`src/rtl/chad_intc.sv`:
```
// Vectored interrupt controller: synchronised sources, per-channel edge/level
// pending logic and a fixed-priority IDLE/REQ/ACK handshake with the core.
module chad_intc #(
  parameter int CHANNELS = 8,
  parameter int WIDTH    = 18,
  parameter int VBASE    = 1
) (
  input  logic                clk,
  input  logic                resetq,
  input  logic [CHANNELS-1:0] src,
  input  logic                io_wr,
  input  logic                io_rd,
  input  logic [1:0]          io_addr,
  input  logic [WIDTH-1:0]    din,
  output logic [WIDTH-1:0]    dout,
  output logic                irq,
  output logic [3:0]          ivec,
  input  logic                iack
);

  typedef enum logic [1:0] {S_IDLE, S_REQ, S_ACK} state_e;

  localparam logic [1:0] A_ENABLE  = 2'd0;
  localparam logic [1:0] A_PENDING = 2'd1;
  localparam logic [1:0] A_MODE    = 2'd2;
  localparam logic [1:0] A_SWTRIG  = 2'd3;

  logic [CHANNELS-1:0] sync1_q, sync2_q, prev_q;
  logic [CHANNELS-1:0] pending_q, pending_d;
  logic [CHANNELS-1:0] enable_q, enable_d;
  logic [CHANNELS-1:0] mode_q, mode_d;
  state_e              state_q, state_d;
  logic [3:0]          chan_q, chan_d;
  logic [3:0]          ivec_q, ivec_d;

  logic [CHANNELS-1:0] wr_data, active, sel_mask, set_ev, clr_ev, edge_next, mode_chg;
  logic [3:0]          win;
  logic                unused_din;

  assign wr_data    = din[CHANNELS-1:0];
  assign unused_din = ^din;
  assign active     = pending_q & enable_q;
  assign sel_mask   = CHANNELS'(1) << chan_q;

  // NOTE: every always_comb output gets a default first so no path infers a latch.
  always_comb begin
    enable_d = enable_q;
    mode_d   = mode_q;
    set_ev   = sync2_q & ~prev_q;
    clr_ev   = '0;
    if (io_wr && io_addr == A_ENABLE)  enable_d = wr_data;
    if (io_wr && io_addr == A_MODE)    mode_d   = wr_data;
    if (io_wr && io_addr == A_SWTRIG)  set_ev   = set_ev | wr_data;
    if (io_wr && io_addr == A_PENDING) clr_ev   = wr_data;
    if (state_q == S_REQ && iack)      clr_ev   = clr_ev | sel_mask;
    mode_chg  = mode_d ^ mode_q;
    // Set wins over clear; level channels simply track the synchronised source.
    edge_next = set_ev | (pending_q & ~clr_ev);
    pending_d = ((mode_q & edge_next) | (~mode_q & sync2_q)) & ~mode_chg;
  end

  always_comb begin
    win = '0;
    for (int k = CHANNELS - 1; k >= 0; k--) begin
      if (active[k]) win = 4'(k);
    end
  end

  always_comb begin
    state_d = state_q;
    chan_d  = chan_q;
    ivec_d  = ivec_q;
    unique case (state_q)
      S_IDLE: begin
        if (|active) begin
          chan_d  = win;
          ivec_d  = 4'(VBASE) + win;
          state_d = S_REQ;
        end
      end
      S_REQ: begin
        if (iack)                          state_d = S_ACK;
        else if ((active & sel_mask) == '0) state_d = S_IDLE;
      end
      S_ACK:   state_d = S_IDLE;
      default: state_d = S_IDLE;
    endcase
  end

  // NOTE: sequential state uses non-blocking assignments so every flop samples pre-edge values.
  always_ff @(posedge clk or negedge resetq) begin
    if (!resetq) begin
      sync1_q   <= '0;
      sync2_q   <= '0;
      prev_q    <= '0;
      pending_q <= '0;
      enable_q  <= '0;
      mode_q    <= '0;
      state_q   <= S_IDLE;
      chan_q    <= '0;
      ivec_q    <= '0;
    end else begin
      sync1_q   <= src;
      sync2_q   <= sync1_q;
      prev_q    <= sync2_q;
      pending_q <= pending_d;
      enable_q  <= enable_d;
      mode_q    <= mode_d;
      state_q   <= state_d;
      chan_q    <= chan_d;
      ivec_q    <= ivec_d;
    end
  end

  assign irq  = (state_q == S_REQ);
  assign ivec = ivec_q;

  always_comb begin
    dout = '0;
    if (io_rd) begin
      unique case (io_addr)
        A_ENABLE:  dout = WIDTH'(enable_q);
        A_PENDING: dout = WIDTH'(pending_q);
        A_MODE:    dout = WIDTH'(mode_q);
        default:   dout = '0;
      endcase
    end
  end

endmodule

```
`config.mk`:
```
export PLATFORM = ihp-sg13g2
export DESIGN_NAME = chad_intc
export DESIGN_NICKNAME = d
export VERILOG_FILES = /design/src/rtl/chad_intc.sv
export SDC_FILE = /design/constraint.sdc
export NUM_CORES = 1
export LEC_CHECK = 0
export BUFFER_PORTS_ARGS = -buffer_cell sg13g2_buf_2
export CAP_MARGIN = 20
export CORE_MARGIN = 17
export CORE_UTILIZATION = 50
export CTS_CLUSTER_DIAMETER = 40
export DETAILED_ROUTE_END_ITERATION = 12
export GPL_TIMING_DRIVEN = 0
export PLACE_DENSITY = 0.81
export SETUP_SLACK_MARGIN = 0.02
export SLEW_MARGIN = 10
export SYNTH_ARGS = -nofsm -noshare
export SYNTH_HDL_FRONTEND = slang
export SYNTH_SLANG_ARGS = --single-unit
```
`constraint.sdc`:
```
create_clock -name clk -period 1.22 [get_ports clk]
set_clock_uncertainty 0.05 [all_clocks]
set_input_delay 0.061 -clock clk [delete_from_list [all_inputs] [get_ports clk]]
set_output_delay 0.061 -clock clk [all_outputs]
set_load 0.005 [all_outputs]
```
Word-level counts from Yosys, hierarchy flattened
Index checks and enable logic that the tools add are counted.
Word-level totals
  flip-flop bits (word level): 58
  input bits: 33
  output and inout port bits: 23
  logic and storage cells: 62
Cells by class
  add/sub/neg operators: 1
  equal/unequal tests: 6
  shift operators: 1
  muxes and demuxes: 18
  bitwise operators: 16
  reduce and logical (&&, ||, !) cells: 11
Operators with widths (count)
  AND 8 bit: 7
  2-to-1 mux 8 bit: 5
  NOT 8 bit: 4
  OR 8 bit: 4
  2-to-1 mux 4 bit: 7
  one-hot mux 8 bit (3 select lines): 1
  zero test 8 bit: 1
  OR reduction 8 bit: 1
  << shifter 1 x 4 -> 8 bit (first input constant): 1
  XOR 8 bit: 1
  2-to-1 mux 2 bit: 3
  logical AND 1 bit: 5
  adder 1 x 4 -> 4 bit (first input constant): 1
  equality test 2 x 1 -> 1 bit (second input constant): 2
  equality test 2 bit (second input constant): 2
  zero test 2 bit: 2
  one-hot mux 2 bit (2 select lines): 1
  AND reduction 2 bit: 2
  2-to-1 mux 3 bit: 1
  != test 3 x 1 -> 1 bit (second input constant): 1
  != test 2 bit (second input constant): 1

Longest topological paths before layout
  depth in word-level cells: 11
  gate-level depth with buffers: 7
  gate-level depth less buffers: 5

Least setup slack after synthesis
OpenSTA, ideal clock, no wires.
  kind: flip-flop to flip-flop
  start: register pending_q[0]
  end: register chan_q[1]
  library setup time: 0.123 ns
  data arrival time: 0.878 ns
  data required time: 1.047 ns
  slack: 0.169 ns
  stages on the path, launching flop included: 5
  buffers on the path: 0
  period minus slack after synthesis: 1.051 ns
  cell sequence: dfrbpq_1 > a22oi_1 > nand2_2 > o21ai_1 > mux2_2
Between the ends
  longest elaborated chain between the ends: 3
  elaborated cells between the ends (all ways): 4
  those cells by class: mux (1); bitwise (1); reduce/logical (2)
Ends and longest elaborated chain
  from (decl): line 29  | logic [CHANNELS-1:0] pending_q, pending_d;
  from (signal assigned): line 106  | pending_q <= pending_d;
  AND 8 bit (*): line 42  | assign active = pending_q & enable_q;
  OR reduction 8 bit: line 75  | if (|active) begin
  AND reduction 2 bit (no line)
  to (signal assigned): line 110  | chan_q <= chan_d;
  to (decl): line 33  | logic [3:0] chan_q, chan_d;
Mark *: on every way between the ends. The rest lies on a longest branch, timed or not.
A chain may end at the register's enable or synchronous reset.

Worst setup path after layout
  start: register pending_q[5]
  end: register ivec_q[1] (netlist: ivec[1])
Between the ends
  longest elaborated chain between the ends: 8
  elaborated cells between the ends (all ways): 10
  those cells by class: add/sub (1); mux (6); bitwise (1); reduce/logical (2)
Ends and longest elaborated chain
  AND 8 bit (*): line 42
  2-to-1 mux 4 bit (6 in series): line 65  | if (active[k]) win = 4'(k);
  adder 1 x 4 -> 4 bit: line 77  | ivec_d = 4'(VBASE) + win;
  to (signal assigned): line 111  | ivec_q <= ivec_d;
  to (decl): line 34  | logic [3:0] ivec_q, ivec_d;
Marked as above.

==> summary.md <==
| Metric | Value |
|---|---|
| Worst slew pin tran | `about 0.3 ns` |
| Pin count of the biggest net entering global routing | `17` |
| IO buf count | `35` |
| Max Transition Viols Final | `0` |
| Pre-CTS setup slack | `-0.1135 ns` |
| Status | `finished with violations` |
| Crit path time final | `about 1.1 ns` |
| Tapcells | `0` |
| Hold WC Path Type | `in -> async` |
| Pre-antenna DRT Iters | `4` |
| Worst setup EP type | `flip-flop` |
| RSZ-0062 raised after global routing | `false` |
| First-pass GRT wire length | `15160 um` |
| Detail Route Antenna Nets | `0` |
| Die Area | `17550 um2` |
| DRC violations left | `0` |
| # rows | `25` |
| Gr ovfl total | `0` |
| Initial antenna violation count | `0` |
| Clk Tree Root Cell | `buf_4` |
| Syn_area_per_cell | `18.16 um2` |
| Initial Util | `a little over half` |
| DR vias/cell | `roughly 6.2` |
| Diodes inserted | `0` |
| CTS tree | `done` |
| Metal4 routed WL | `731 um` |
| Cell Area, Synth | `4848 um2` |
| Layout fillers | `433` |
| TritonCTS buffer count | `17` |
| Cells on worst reg2reg path | `5` |
| Synth top area share | `just under 60%` |
| Final TNS setup | `0 ns` |
| Clock net sink count | `57` |
| Leakage | `243.7 nW` |
| DRT iter0 DRCs | `176` |
| FF-to-FF End | `ivec[1]` |
| Final GP Congestion | `0.5048` |
| Global Route Usage Sum | `7.990%` |
| P&R area growth vs syn | `25.82%` |
| Post-Synthesis Cells | `267` |
| Register bit count reported by yosys | `57` |
| Final WL | `roughly 9500 um` |
| H-tree Lvls | `4` |
| Worst-path clk slew | `0.03 ns` |
| Cell variety after synth | `23` |
| Share of post-route cells with drive strength above 1 | `17.47%` |
| F_max | `approximately 890 MHz` |
| Pwr dens | `just over 900 nW/um2` |
| Via count | `2306` |
| Core Area | `9253 um2` |
| Leading post-synthesis cells by cell area | `dfrbpq_1 (58%), o21ai_1 (6.2%), mux2_1 (5.6%)` |
| Worst Slack Setup Final | `0.09726 ns` |
| Max-fanout violation count | `1` |
| Failing checks | `max-fanout violations` |
| Worst-Skew Late Latency | `0.33 ns` |
| YS warnings | `1` |
| Crit Path Max Fanout | `5` |
| Dominant cell type by area after synthesis | `dfrbpq_1` |
| Slew Limit Headroom | `88.29%` |
| Post-synthesis sequential area ratio | `between 50% and 60%` |
| Nets@finish | `400` |
| Final setup fails | `0` |
| Die W | `132.5 um` |
| Min Hold Slack | `about 0.059 ns` |
| DIE HEIGHT | `132.5 um` |
| Vias in the first global route | `2319` |
| VDD IR-drop max | `0.006743 V` |
| WL Metal2 | `approximately 4700 um` |
| Crit path DAT | `1.28 ns` |
| Worst setup SP type | `flip-flop` |
| Post-DP HPWL | `7063 um` |
| Critical path class | `reg -> reg` |
| Reg2reg setup slack | `0.1 ns` |
| R2R Path Start | `pending_q[5]` |
| Max cap viols | `0` |
| Main synth FF type | `dfrbpq_1` |
| Max Buffers Root-to-Sink | `2` |
| Final hold vios | `0` |
| # IOs | `56` |
| Routed wl Metal3 | `4060 um` |
| Critical Path RT | `1.38 ns` |
| Mean routed wirelength per cell | `25.59 um` |
| Post-route clock period utilization | `92.03%` |
[metrics by stage]
step	util [%]	cells	area [um2]	total power (W)
4_1_cts	65.78	371	6087	0.005581
5_1_grt	65.92	372	6100	0.005838
3_5_place_dp	57.63	325	5333	0.003961
6_report	65.92	372	6100	0.005585
3_3_place_gp	56.53	311	5231	0.003912
2_1_floorplan	-	276	4913	0.003634
[cell type report]
type                            count  area [um2]  share of cell area [%]
Buffer                             17       132.5                   2.171
Clock buffer                       17       391.9                   6.425
Clock inverter                      7       38.10                  0.6246
Inverter                           28       152.4                   2.499
Multi-Input combinational cell    164        1767                   28.97
Sequential cell                    57        2792                   45.78
Tie cell                           10       72.58                   1.190
Timing Repair Buffer               72       753.0                   12.34
[registers in the layout (all words and copies together) (netlist names)]
signal	flops
ivec	4
mode_q	8
prev_q	8
enable_q	8
chan_q	3
state_q	2
pending_q	8
sync1_q	8
sync2_q	8
[placed cells by master, fill, tap and decap left out]
cell type	synthesis	routed
mux2_1	15	15
tielo	1	10
a22oi_1	17	17
a21oi_1	9	9
buf_2	5	42
buf_8	0	16
dfrbpq_1	57	57
nor2b_1	14	13
nor2_1	4	4
nand2_1	15	15
buf_1	12	29
nand3b_1	2	2
inv_1	28	35
buf_4	0	1
o21ai_1	33	33
nor3_2	1	1
mux2_2	2	2
a21o_1	1	1
nand3_1	12	12
nand2_2	2	2
nor3_1	3	3
dlygate4sd3_1	0	18
nand2b_1	2	2
a221oi_1	17	17
nor2b_2	0	1
and2_1	13	13
and3_1	2	2
[worst max-delay path by stage]
| stage | startpoint | end | slack (ns) | cells after the start |
|---|---|---|---|---|
| 4_1_cts | state_q[0] | pending_q[3] | 0.08 | 5 |
| 6_report | pending_q[5] | ivec[1] | 0.1 | 5 |
| 2_1_floorplan | pending_q[0] | chan_q[1] | 0.17 | 4 |
| 5_1_grt | enable_q[2] | dout[2] | 0.03 | 5 |
| 3_5_place_dp | io_addr[1] | enable_q[7] | -0.11 | 8 |
| 3_3_place_gp | pending_q[0] | chan_q[1] | 0.03 | 4 |
[what timing repair did]
action,CTS,global route
endpoints found under the setup margin,3,8
pin swaps,1,1
setup buffers,4,1
hold buffers,18,0
resized for setup,0,1
hold endpoints to repair,34,0
gates cloned,0,0
[logic make-up (layout without fill, tap and decap cells)]
| logic type | Yosys count | in the layout | synth area share, % |
|---|---|---|---|
| AO/OA/AOI/OAI | 77 | 77 | 17.02 |
| AND/OR/NAND/NOR | 70 | 70 | 12.91 |
| flip-flops | 57 | 57 | 57.60 |
| buffers and inverters | 45 | 141 | 5.877 |
| multiplexers | 17 | 17 | 6.438 |
| other | 1 | 10 | 0.1497 |
[report_power, final]
| group | total, W | internal (W) | switching (W) |
|---|---|---|---|
| Sequential | 0.00309 | 0.00290 | 0.000185 |
| Combinational | 0.000951 | 0.000470 | 0.000481 |
| Clock | 0.00155 | 0.00100 | 0.000543 |
[layer usage]
layer / vias to the layer above / part of all wire, % / GRT usage (%)
Metal2: 1030 / 50 / 20.84
Metal5: - / 0.053 / 0
Metal4: 2 / 7.7 / 0.4559
Metal3: 96 / 43 / 11.85
Metal1: 1178 / - / -
[critical path: stages (launching register included)]
cell and delay (ns):
dfrbpq_1 0.22, a22oi_1 0.20, nand2_2 0.09, o21ai_1 0.13
buf_1 0.13, mux2_2 0.19
[synth_stat cells (2+ instances only)]
master	number
nand3_1	12
nor2_1	4
nand3b_1	2
buf_1	12
buf_2	5
mux2_2	2
inv_1	28
mux2_1	15
nand2_1	15
and2_1	13
a221oi_1	17
nor3_1	3
o21ai_1	33
a22oi_1	17
nor2b_1	14
a21oi_1	9
nand2_2	2
nand2b_1	2
and3_1	2
dfrbpq_1	57
No activity file was read; power rests on OpenSTA's default activity.
